==> config.mk <==
export PLATFORM = asap7
export DESIGN_NAME = rotate_batch_controller
export DESIGN_NICKNAME = d
export VERILOG_FILES = /design/src/rtl/rotate_batch_controller.sv
export SDC_FILE = /design/constraint.sdc
export NUM_CORES = 1
export LEC_CHECK = 0
export BUFFER_PORTS_ARGS = -buffer_cell BUFx2_ASAP7_75t_R
export CORE_ASPECT_RATIO = 1.1
export CORE_MARGIN = 1.5
export CORE_UTILIZATION = 45
export CORNER = BC
export CTS_CLUSTER_DIAMETER = 25
export DETAILED_ROUTE_END_ITERATION = 10
export PLACE_DENSITY = 0.66
export SYNTH_ARGS = -nofsm -noshare
export SYNTH_HDL_FRONTEND = slang
export SYNTH_SLANG_ARGS = --single-unit
==> constraint.sdc <==
# times in ps, capacitances in fF
create_clock -name clk -period 439 [get_ports clk]
set_input_delay 65.85 -clock clk [delete_from_list [all_inputs] [get_ports clk]]
set_output_delay 65.85 -clock clk [all_outputs]
set_load 3 [all_outputs]
==> src/rtl/rotate_batch_controller.sv <==
// -----------------------------------------------------------------------------
// rotate_batch_controller
//
// Purpose:
//   Sequences the rotate (rho) datapath over a batch of NUM_FILES test vectors.
//   For each vector k it pulses the file reader, waits one dead cycle for the
//   reader's data to settle, starts the rotate core, waits for its completion
//   (bounded by TIMEOUT cycles), then pulses the result writer. After the last
//   vector, or after a timeout, it pulses done and returns to IDLE.
//
// Parameters:
//   NUM_FILES  vectors per batch, 1..1024
//   TIMEOUT    maximum cycles spent in WAIT before the batch is aborted, >= 2
//
// Ports:
//   clk         in   1   single clock, all logic on posedge
//   rst         in   1   synchronous, active-high reset
//   start       in   1   request to run a batch, honoured only in IDLE
//   rot_done    in   1   rotate core finished, honoured only in WAIT
//   read_file   out  1   one-cycle pulse to the file reader
//   file_index  out  10  current vector index (reader and writer)
//   rot_start   out  1   one-cycle pulse that starts the rotate core
//   write_file  out  1   one-cycle pulse to the result writer
//   busy        out  1   high in every state except IDLE
//   done        out  1   one-cycle pulse at batch end
//   error       out  1   sticky timeout flag, cleared by start or rst
// -----------------------------------------------------------------------------
module rotate_batch_controller #(
    parameter int NUM_FILES = 10,
    parameter int TIMEOUT   = 256
) (
    input  logic       clk,
    input  logic       rst,
    input  logic       start,
    input  logic       rot_done,
    output logic       read_file,
    output logic [9:0] file_index,
    output logic       rot_start,
    output logic       write_file,
    output logic       busy,
    output logic       done,
    output logic       error
);

    // Wait counter only has to reach TIMEOUT-1.
    localparam int CNT_W = (TIMEOUT > 2) ? $clog2(TIMEOUT) : 1;
    localparam logic [CNT_W-1:0] WAIT_LAST = CNT_W'(TIMEOUT - 1);
    localparam logic [9:0]       LAST_IDX  = 10'(NUM_FILES - 1);

    typedef enum logic [2:0] {
        ST_IDLE  = 3'd0,
        ST_READ  = 3'd1,
        ST_LOAD  = 3'd2,
        ST_ROT   = 3'd3,
        ST_WAIT  = 3'd4,
        ST_WRITE = 3'd5,
        ST_NEXT  = 3'd6,
        ST_DONE  = 3'd7
    } state_t;

    // Control pulse bundle: {read_file, rot_start, write_file, busy, done}.
    // Decoding the *next* state and registering the result gives outputs that
    // are glitch-free yet line up exactly with the registered state.
    function automatic logic [4:0] decode_outputs(input state_t st);
        logic [4:0] o;
        o = 5'b00000;
        case (st)
            ST_IDLE:  o = 5'b00000;
            ST_READ:  o = 5'b10010;
            ST_LOAD:  o = 5'b00010;
            ST_ROT:   o = 5'b01010;
            ST_WAIT:  o = 5'b00010;
            ST_WRITE: o = 5'b00110;
            ST_NEXT:  o = 5'b00010;
            ST_DONE:  o = 5'b00011;
            default:  o = 5'b00000;
        endcase
        return o;
    endfunction

    state_t           state_r;
    state_t           state_s;
    logic [CNT_W-1:0] wait_cnt_r;
    logic [CNT_W-1:0] wait_cnt_s;
    logic [9:0]       index_r;
    logic [9:0]       index_s;
    logic             error_r;
    logic             error_s;
    logic [4:0]       pulses_r;
    logic [4:0]       pulses_s;

    // Next-state, index, wait counter and sticky error computation.
    always_comb begin
        state_s    = state_r;
        wait_cnt_s = wait_cnt_r;
        index_s    = index_r;
        error_s    = error_r;
        case (state_r)
            ST_IDLE: begin
                if (start) begin
                    state_s = ST_READ;
                    index_s = 10'd0;
                    error_s = 1'b0;
                end else begin
                    state_s = ST_IDLE;
                end
            end
            ST_READ: begin
                state_s = ST_LOAD;
            end
            ST_LOAD: begin
                // Dead cycle: lets the reader's wide data settle before the core starts.
                state_s = ST_ROT;
            end
            ST_ROT: begin
                // rot_done is deliberately not looked at here.
                state_s    = ST_WAIT;
                wait_cnt_s = {CNT_W{1'b0}};
            end
            ST_WAIT: begin
                // rot_done takes priority over a simultaneous timeout.
                if (rot_done) begin
                    state_s = ST_WRITE;
                end else if (wait_cnt_r == WAIT_LAST) begin
                    state_s = ST_DONE;
                    error_s = 1'b1;
                end else begin
                    wait_cnt_s = wait_cnt_r + {{(CNT_W-1){1'b0}}, 1'b1};
                end
            end
            ST_WRITE: begin
                state_s = ST_NEXT;
            end
            ST_NEXT: begin
                if (index_r == LAST_IDX) begin
                    state_s = ST_DONE;
                end else begin
                    index_s = index_r + 10'd1;
                    state_s = ST_READ;
                end
            end
            ST_DONE: begin
                // file_index is left untouched until the next start.
                state_s = ST_IDLE;
            end
            default: begin
                state_s = ST_IDLE;
            end
        endcase
        pulses_s = decode_outputs(state_s);
    end

    // State, counters, sticky error and registered control outputs.
    always_ff @(posedge clk) begin
        if (rst) begin
            state_r    <= ST_IDLE;
            wait_cnt_r <= {CNT_W{1'b0}};
            index_r    <= 10'd0;
            error_r    <= 1'b0;
            pulses_r   <= 5'b00000;
        end else begin
            state_r    <= state_s;
            wait_cnt_r <= wait_cnt_s;
            index_r    <= index_s;
            error_r    <= error_s;
            pulses_r   <= pulses_s;
        end
    end

    assign read_file  = pulses_r[4];
    assign rot_start  = pulses_r[3];
    assign write_file = pulses_r[2];
    assign busy       = pulses_r[1];
    assign done       = pulses_r[0];
    assign file_index = index_r;
    assign error      = error_r;

endmodule

Word level (Yosys, flattened, before mapping):

Memory sizes are Yosys's and may differ from the RTL's. A register that Yosys moved wholly into a read port is not among the register bits.
Index checks and enable logic that the tools add are counted.

* register bits after elaboration: 22
* memory bits (read-only): 40
* bits of input ports: 4
* output and inout bits: 16
* word-level logic and storage cells: 43
* memories kept: 1

* add/sub/neg operators: 2
* equality and inequality tests: 14
* multiplexer cells: 15
* reduce and logical (&&, ||, !) cells: 7

Memories
* (no name shown): words 8, width 5, rd ports 1, clocked after Yosys merged registers in 1, wr ports 0, line 67 `case (st)`

Operators by type and width (count)
* case mux 3 bit (8 select lines): 1
* 2-to-1 mux 10 bit: 2
* case mux 10 bit (2 select lines): 1
* 2-to-1 mux 8 bit: 2
* case mux 8 bit (2 select lines): 1
* equality test 3 bit, second input constant: 4
* adder 10 x 1 -> 10 bit, second input constant: 1
* equality test 10 x 4 -> 1 bit, second input constant: 1
* != test 2 bit, second input constant: 5
* 2-to-1 mux 3 bit: 3
* adder 8 x 1 -> 8 bit, second input constant: 1
* equality test 8 bit, second input constant: 1
* equality test 3 x 2 -> 1 bit, second input constant: 2
* AND reduction 3 bit: 2
* nonzero test 2 bit: 3
* 2-to-1 mux 1 bit: 4
* AND reduction 4 bit: 1
* equality test 3 x 1 -> 1 bit, second input constant: 1
* zero test 3 bit: 1
* case mux 1 bit (2 select lines): 1

Depth between registers and ports, before layout:

Gate-level depths: netlist of run 1.

* depth after elaboration: 4
* gate-level depth with buffers: 7

Worst setup path after synthesis of run 1:

Ideal clock, no wire load.

* path kind: register -> register
* start point: register state_r[0]
* end point: register index_r[4] (netlist: file_index[4])
* setup time: 15.2 ps
* arrival: 175.9 ps
* slack: 247.9 ps
* stages on the path, launching flop included: 7
* clock period less this slack: 191.1 ps
* cells stage by stage: DFFHQNx1 > INVx1 > OR3x2 > AO22x2 > BUFx6f > OAI21x1 > OA211x2

* word-level cells in the longest chain between the ends: 3
* elaborated cells on any way between the ends: 7
* classes of those cells: 3 x eq/ne; 1 x mux; 3 x reduce/logical

RTL lines
* start: declaration: line 81 `state_t state_r;`
* start signal: assignment: line 162 `state_r <= state_s;`
* equality test 3 bit / zero test 3 bit (equally long branches): line 98 `case (state_r)`
* != test 2 bit (no source line) / nonzero test 2 bit (equally long branches)
* AND reduction 3 bit (no source line)
* end signal: assignment: line 164 `index_r <= index_s;`
* end: declaration: line 85 `logic [9:0] index_r;`

Several ways; a longest one is shown, not always the timed one.
A chain may end at the register's enable or synchronous reset.

Final worst setup path of run 1:

* start point: register state_r[0]
* end point: register index_r[6] (netlist: file_index[6])

The elaborated chain is that of the path after synthesis.

==> flow_summary.ini, run 1 <==
[floorplan]
die-area_um2 = 96.4
ioPinCount = 20
chipWidth_um = 9.50
rows = 26
start_util = 0.460
core-area_um2 = 45.5
die_h_um = 10.2

[clocking]
cts_max_level = 1
cts_sinks = 27
cts_tree = built
clk_latency_ps = 38
ctsHoldBuffers = 0
ctsResizeCount = 0
post-cts-setup-buffer-count = 0
numCtsBuffers = 3
cts-root-buf = BUFx2
clk_pin_slew_ps = 34
clk_path_buf_depth = 2

[timing]
slew_headroom = 0.768
fmax_mhz = 4840
fin_setup_tns_ps = 0
final.min_clock_period_ps = 206
setup_viol = 0
finalHoldViolations = 0
finalClockSkew_ps = 4.23
rsz0062_at_grt = no
drv_slew = 0
finalCritPeriodShare = 0.470
tightestPinTransition_ps = 74.3

[pwr]
comb_power_share = 0.141
power_density_nw_per_um2 = 6800
ir_worst_vdd_mv = 1.65
clock_power_share = 0.250
netSwitchingPower_uw = 43.3
p_seq_frac = 0.609
p_sw_frac = 0.271
p_leak_uw = 0.0145
p_int_uw = 116

[layout]
nFillCells = 239
fin_nets = 194
mostFrequentLayoutCells = INVx1 (29), DFFHQNx1 (27), BUFx2 (23)
final_common_cell = INVx1
antenna_cells = 0
final-seq-area_um2 = 7.87
fin_cells = 241
area_delta_synth_final_pct = 12.4
multi_input_area_um2 = 11.1
drive_gt1_frac = 0.307

[global_route]
overflow = 0
first_global_vias = 1446
grt_max_degree = 17
grt.total_usage = 0.0491
grt_first_pass_wirelength_um = 618

[placement]
dp.cells = 237
dp_hpwl_um = 285
io_buffers = 19
gp_congestion = 0.500

[hold_path]
hold_class = reg2reg

[critical_path]
critical_path_class = reg2reg
slowest_delay_ps = 58
worstSetupEndpointType = flop
cp.buffers_inverters = 1
critPathSlowestCell = DFFHQNx1
worstPathCellList = INVx1, OR3x2, AO22x2, OR3x4, AND3x1
worstSetupStartpointType = flop
crit_required_ps = 479
path_max_fanout = 16
crit_family = simple AND/OR/NAND/NOR gates
cp.arrival_ps = 246

[routing]
wl_per_cell_um = 1.53
wl_um = 369
route.m4.wl_um = 21
drt_iter0_markers = 44
wl_m3_um = 192
via_per_inst = 6.34
drc_errors = 0
m2Wirelength_um = 140
drt_first_pass_iters = 2
drtAntennaViolNets = 0
dr_total_vias = 1529

[synth]
synth_top_area_frac = 0.376
syn_nets = 175
synth_area_leaders = DFFHQNx1 (38%), AND3x1 (6.7%), INVx1 (6.1%)
yosysWarnings = 1
synth_seq_cells = 27
yosys.area.top_type = DFFHQNx1
synth_area_per_cell_um2 = 0.122
ys_types = 31
ys_seq_area_frac = 0.376
netlist_area_um2 = 20.9
syn-instance-count = 171
async_reset_ff_frac = 0
synth_ff_type = DFFHQNx1

[run]
cap_violations = 0

[status]
outcome = finished, final reports clean
[state kept, by name, summed over array words and instances (netlist names)]
| signal | cells |
|---|---|
| wait_cnt_r | 8 |
| error | 1 |
| file_index | 10 |
| state_r | 3 |
| pulses_r | 5 |
[path summary, 6_finish.rpt]
| kind | start | end | slack (ps) | depth (start not counted) |
|---|---|---|---|---|
| setup / recovery | state_r[0] | file_index[6] | 233 | 5 |
| hold / removal | wait_cnt_r[7] | wait_cnt_r[7] | 42 | 1 |
| setup reg to reg | state_r[0] | file_index[6] | 233 | 5 |
| hold reg to reg | wait_cnt_r[7] | wait_cnt_r[7] | 42 | 1 |
[cell usage after synthesis (all sizes together), types with 3 or more instances]
cell / count
OR4: 5
AO21: 8
OR3: 12
AND3: 16
BUF: 5
OA211: 7
AO32: 3
AND2: 6
OA21: 7
NAND2: 3
DFFHQN: 27
INV: 31
NOR2: 8
AND4: 7
OAI21: 8
OR2: 7
[routing by layer]
layer  vias to the layer above  share of wire  track usage
M3                          77           0.52        0.109
M5                           0          0.038       0.0173
M2                         797           0.38       0.0980
M6                           0              0            0
M7                           -              0            0
M4                          18          0.057       0.0112
M1                         637              -            -
[power by group through the flow]
| stage | Sequential, µW | Combinational [µW] | Clock [µW] |
|---|---|---|---|
| final | 97.4 | 22.5 | 40.0 |
| after global routing | 97.6 | 23.7 | 42.6 |
| after detailed placement | 101 | 22.5 | 0 |
| after global placement | 101 | 22.4 | 0 |
| after floorplan | 101 | 20.8 | 0 |
| after CTS | 97.4 | 22.5 | 40.9 |
[cell type report]
cell class,instances,share of cell area
timing repair buffer,19,0.0589
multi-input combinational,108,0.471
clock buffer,4,0.0124
tap,52,0.0645
sequential,27,0.335
inverter,31,0.0589
[logic make-up (layout without fill, tap and decap cells)]
group,count (synthesis),after routing,synth area share
DFF,27,27,0.376
buffers and inverters,36,54,0.0948
and+or+nand+nor,67,67,0.299
AOI/OAI and AO/OA,41,41,0.230
[metrics by stage]
| stage | setup WS, ps | cell area [µm²] | power [µW] | util | hold WS [ps] |
|---|---|---|---|---|---|
| final | 233 | 23.5 | 160 | 0.517 | 42.4 |
| after global routing | 225 | 23.5 | 164 | 0.517 | 42.9 |
| after CTS | 234 | 23.5 | 161 | 0.517 | 42.6 |
| after detailed placement | 229 | 23.2 | 124 | 0.511 | 40.6 |
| after global placement | 232 | 23.2 | 123 | 0.511 | 40.5 |
| after floorplan | 248 | 20.9 | 122 | - | 38.2 |
No activity file was read; power rests on OpenSTA's default activity.
==> run 2: changes to the inputs <==
--- a/config.mk
+++ b/config.mk
@@ -12,7 +12,7 @@
 export CORNER = BC
 export CTS_CLUSTER_DIAMETER = 25
 export DETAILED_ROUTE_END_ITERATION = 10
-export PLACE_DENSITY = 0.66
+export PLACE_DENSITY = 0.68
 export SYNTH_ARGS = -nofsm -noshare
 export SYNTH_HDL_FRONTEND = slang
 export SYNTH_SLANG_ARGS = --single-unit
==> constraint.sdc (replaced) <==
# times in ps, capacitances in fF
create_clock -name clk -period 180 [get_ports clk]
set_input_delay 27 -clock clk [delete_from_list [all_inputs] [get_ports clk]]
set_output_delay 27 -clock clk [all_outputs]
set_load 3 [all_outputs]
==> run 2 against run 1 <==
Against the previous run:
- the run now ends with negative setup slack unresolved
- die area unchanged
- core utilization increased by 9.9 points
- sequential cell count did not move
- count of clock-buffer cells in the layout unchanged
- maximum frequency is 14% higher
- non-clock buffer count up 42
- critical endpoint is now file_index[5]
- largest power group unchanged
==> flow_summary.ini, run 2 (synthesized netlist as in run 1, its figures left out) <==
[pwr]
p_leak_uw = 0.0210
power_density_nw_per_um2 = 16000
ir_worst_vdd_mv = 4.96

[timing]
drv_slew = 0
slew_headroom = 0.844
finalClockSkew_ps = 4.18
finalHoldViolations = 0
final.min_clock_period_ps = 182
setup_viol = 1
finalCritPeriodShare = 1.01
fmax_mhz = 5500
setup_ws_ps = -1.69
holdWs_ps = 12.0
tightestPinTransition_ps = 50.0
rsz0062_at_grt = yes

[global_route]
overflow = 0
grtUsagem3 = 0.135
grt.total_usage = 0.0584
grt_busiest_layer = M3
use_m2 = 0.114
grt_first_pass_wirelength_um = 723
m4_usage = 0.0151
grt_max_degree = 16
first_global_vias = 1680

[placement]
post_dp_cell_area_um2 = 26.7
dp_hpwl_um = 354
io_buffers = 19
gp_congestion = 0.498
place_ws_ps = -4.96

[floorplan]
core-area_um2 = 45.5
die-area_um2 = 96.4
chipWidth_um = 9.50
ioPinCount = 20
start_util = 0.460
rows = 26
die_h_um = 10.2

[layout]
final_common_cell = BUFx3
drive_gt1_frac = 0.494
mostFrequentLayoutCells = BUFx3 (39), INVx1 (26), DFFHQNx1 (23)
largest_register_ffs = 10
area_delta_synth_final_pct = 34.0
fin_nets = 236
antenna_cells = 0
nFillCells = 247
fin_area_um2 = 28.0

[routing]
wl_um = 440
wl_m3_um = 243
wl_per_cell_um = 1.55
via_per_inst = 6.11
dr_total_vias = 1728
m2Wirelength_um = 163
route.m4.wl_um = 23
drc_errors = 0
drt_iter0_markers = 40
drt_first_pass_iters = 2
drtAntennaViolNets = 0

[clocking]
cts_max_level = 1
clk_latency_ps = 39
ctsHoldBuffers = 0
numCtsBuffers = 3
clk_path_buf_depth = 2
clk_pin_slew_ps = 36
cts_tree = built
cts-root-buf = BUFx2
cts_sinks = 27

[run]
cap_violations = 0

[hold_path]
hold_class = in2reg

[critical_path]
worstSetupStartpointType = flop
path_max_fanout = 7
critical_path_class = reg2reg
worstSetupEndpointType = flop
cp.arrival_ps = 211
crit_required_ps = 209

[status]
violations = negative setup slack
outcome = finished, violations left
-- run 2: cell count changes in the layout (fill, tap and decap cells not counted), moves of 2 or more --
cell / change
INVx2: +3
DFFHQNx1: -4
AND3x1: -2
DFFHQNx2: +4
BUFx3: +39
BUFx6f: +3
INVx1: -3
-- run 2: repair_timing --
action                     in CTS  in global routing
setup endpoints to repair       6                 19
pin swaps                       4                 12
gates resized for setup         2                  6
gates cloned                    0                  0
setup buffers                   5                  2
-- run 2: worst paths after layout --
| kind | startpoint | end | slack, ps | cells past startpoint |
|---|---|---|---|---|
| setup / recovery | state_r[0] | file_index[5] | -2 | 6 |
| hold reg to reg | wait_cnt_r[7] | wait_cnt_r[7] | 42 | 1 |
| setup reg to reg | state_r[0] | file_index[5] | -2 | 6 |
| hold / removal | rst | wait_cnt_r[7] | 12 | 3 |
-- run 2: metrics by stage --
stage	util	cells	setup TNS, ps	power [µW]
2_1_floorplan	-	171	-67.2	297
3_3_place_gp	0.588	272	-2.10	319
3_5_place_dp	0.588	272	-10.5	321
4_1_cts	0.608	281	-2.08	448
5_1_grt	0.616	283	-20.6	458
6_report	0.616	283	-1.69	448
-- run 2: final cells by class --
type                    instances  area, µm²  area share
clock buffers                   4      0.452      0.0161
multi-input cells             108       11.5       0.409
flip-flops and latches         27       7.93       0.283
inverters                      31       1.43      0.0510
well taps                      52       1.52      0.0541
repair buffers                 61       5.23       0.187
-- run 2: power breakdown --
group	switching, µW	total (µW)	internal, µW
clock	70.8	132	61.0
combinational	41.3	79.8	38.5
sequential	3.32	237	233
-- run 2: layer usage --
layer  part of all wire  up-vias
M4                0.052       14
M1                    -      721
M3                 0.55       60
M5                0.020        0
M6                    0        0
M2                 0.37      933
M7                    0        -
-- run 2: critical path: stages (launching register included) --
cell and delay (ps):
DFFHQNx2 53, INVx2 9, OR3x2 28, AO22x2 29
BUFx6f 18, OR3x2 24, AOI21x1 9
==> run 3: changes to the inputs <==
--- a/config.mk
+++ b/config.mk
@@ -8,11 +8,11 @@
 export BUFFER_PORTS_ARGS = -buffer_cell BUFx2_ASAP7_75t_R
 export CORE_ASPECT_RATIO = 1.1
 export CORE_MARGIN = 1.5
-export CORE_UTILIZATION = 45
+export CORE_UTILIZATION = 52
 export CORNER = BC
 export CTS_CLUSTER_DIAMETER = 25
 export DETAILED_ROUTE_END_ITERATION = 10
-export PLACE_DENSITY = 0.68
+export PLACE_DENSITY = 0.77
 export SYNTH_ARGS = -nofsm -noshare
 export SYNTH_HDL_FRONTEND = slang
 export SYNTH_SLANG_ARGS = --single-unit
==> run 3 against run 2 <==
Against the previous run:
- highest routed layer unchanged
- non-clock buffer count decreased by 1
- clock skew increased by 0.059 ps
- the flow now finishes without violations
- count of clock-buffer cells in the layout unchanged
- first-iteration DRC count decreased by 5.0%
==> flow_summary.ini, run 3 (synthesized netlist as in run 1, its figures left out) <==
[pwr]
ir_worst_vdd_mv = 3.97
p_sw_frac = 0.269
p_total_uw = 413
comb_power_share = 0.193
power_density_nw_per_um2 = 15000
p_int_uw = 302
clock_power_share = 0.235
p_seq_frac = 0.572
netSwitchingPower_uw = 111
p_leak_uw = 0.0209

[clocking]
cts_tree = built
ctsHoldBuffers = 0
cts_sinks = 27
numCtsBuffers = 3
clk_latency_ps = 38
cts-root-buf = BUFx2
clk_path_buf_depth = 2
cts_max_level = 1
clk_pin_slew_ps = 34

[routing]
wl_m3_um = 228
drt_first_pass_iters = 3
drc_errors = 0
drt_iter0_markers = 38
via_per_inst = 6.30
wl_per_cell_um = 1.52
m2Wirelength_um = 156
maxUsedRoutingLayer = M5
drtAntennaViolNets = 0
dr_total_vias = 1751
wl_um = 422
route.m4.wl_um = 24

[floorplan]
die_h_um = 9.65
ioPinCount = 20
core-area_um2 = 38.8
chipWidth_um = 9.05
rows = 24
die-area_um2 = 87.3
start_util = 0.539

[timing]
finalCritPeriodShare = 0.999
finalHoldViolations = 0
holdWs_ps = 12.7
setup_viol = 0
slew_headroom = 0.847
finalClockSkew_ps = 4.24
tightestPinTransition_ps = 49.1
fin_setup_tns_ps = 0
final.min_clock_period_ps = 180
drv_slew = 0
rsz0062_at_grt = yes
fmax_mhz = 5560

[critical_path]
worstSetupStartpointType = flop
cp_common_cell = OA21x2
crit_required_ps = 211
worstRegToRegCells = 6
r2r_setup_slack_ps = 0.1
path_max_fanout = 8
worstSetupEndpointType = flop
critPathSlowestCell = DFFHQNx2
crit_start = state_r[1]
cp.arrival_ps = 211
worstReg2RegEnd = wait_cnt_r[5]
critical_path_class = reg2reg
timing.rr.start = state_r[1]
slowest_delay_ps = 52
worstPathCellList = BUFx6f, AND2x4, OA211x2, OAI21x1, OA21x2, OA21x2

[layout]
nFillCells = 199
fin_nets = 235
multi_input_area_um2 = 11.4
drive_gt1_frac = 0.487
largest_register_ffs = 10
fin_area_um2 = 27.6
antenna_cells = 0
area_delta_synth_final_pct = 32.1
final_common_cell = BUFx3
mostFrequentLayoutCells = BUFx3 (37), INVx1 (26), BUFx2 (23)
final-seq-area_um2 = 7.95

[hold_path]
hold_class = in2reg
worstHoldEndpoint = wait_cnt_r[7]
hold_path_depth = 3
min_from = rst

[global_route]
grt_max_degree = 15
overflow = 0
grt.total_usage = 0.0630
grt_first_pass_wirelength_um = 706
first_global_vias = 1649

[placement]
dp_hpwl_um = 333
io_buffers = 19
gp_congestion = 0.490
post_dp_cell_area_um2 = 26.3

[run]
cap_violations = 0

[status]
outcome = finished, final reports clean
==> run 3: layout make-up <==
class	instances	share of cell area
clock buffer	4	0.0106
tap	48	0.0507
timing repair buffer	60	0.188
sequential	27	0.288
inverter	31	0.0517
multi-input combinational	108	0.411
==> run 3: layer usage <==
layer,track usage,vias up
M7,0,-
M6,0,0
M5,0.0201,0
M4,0.0126,17
M3,0.143,78
M2,0.126,937
M1,-,719
==> run 3: worst max path at each step <==
stage | slack [ps] | end
finish | 0.1 | wait_cnt_r[5]
global placement | -3 | file_index[9]
detailed placement | -6 | file_index[9]
floorplan | -8 | file_index[4]
CTS | 0.08 | wait_cnt_r[5]
global route | -4 | wait_cnt_r[5]
==> run 3: power by group through the flow <==
stage	Combinational, µW	Clock (µW)	Sequential (µW)
final	79.8	97.3	236
after global routing	82.7	104	237
after CTS	77.0	99.2	236
after detailed placement	74.4	0	245
after global placement	73.4	0	245
after floorplan	50.8	0	247
==> run 3: metrics by stage <==
| step | worst slack [ps] | cells | utilization |
|---|---|---|---|
| finish | 0.100 | 278 | 0.711 |
| detailed placement | -5.97 | 265 | 0.678 |
| floorplan | -7.90 | 171 | - |
| CTS | 0.0778 | 271 | 0.695 |
| global placement | -3.11 | 265 | 0.678 |
| global route | -3.67 | 278 | 0.711 |
==> run 3: critical path: cells and delay by family, from the launching register on <==
family / cells / cell delay [ps]
AO/OA/AOI/OAI: 4 / 89
AND/OR/NAND/NOR: 1 / 14
flip-flops: 1 / 52
buffers and inverters: 1 / 17
==> run 3: repair_timing <==
item,in CTS,in global routing
setup endpoints to repair,9,20
setup buffers,2,7
pin swaps,1,8
resized for setup,6,2
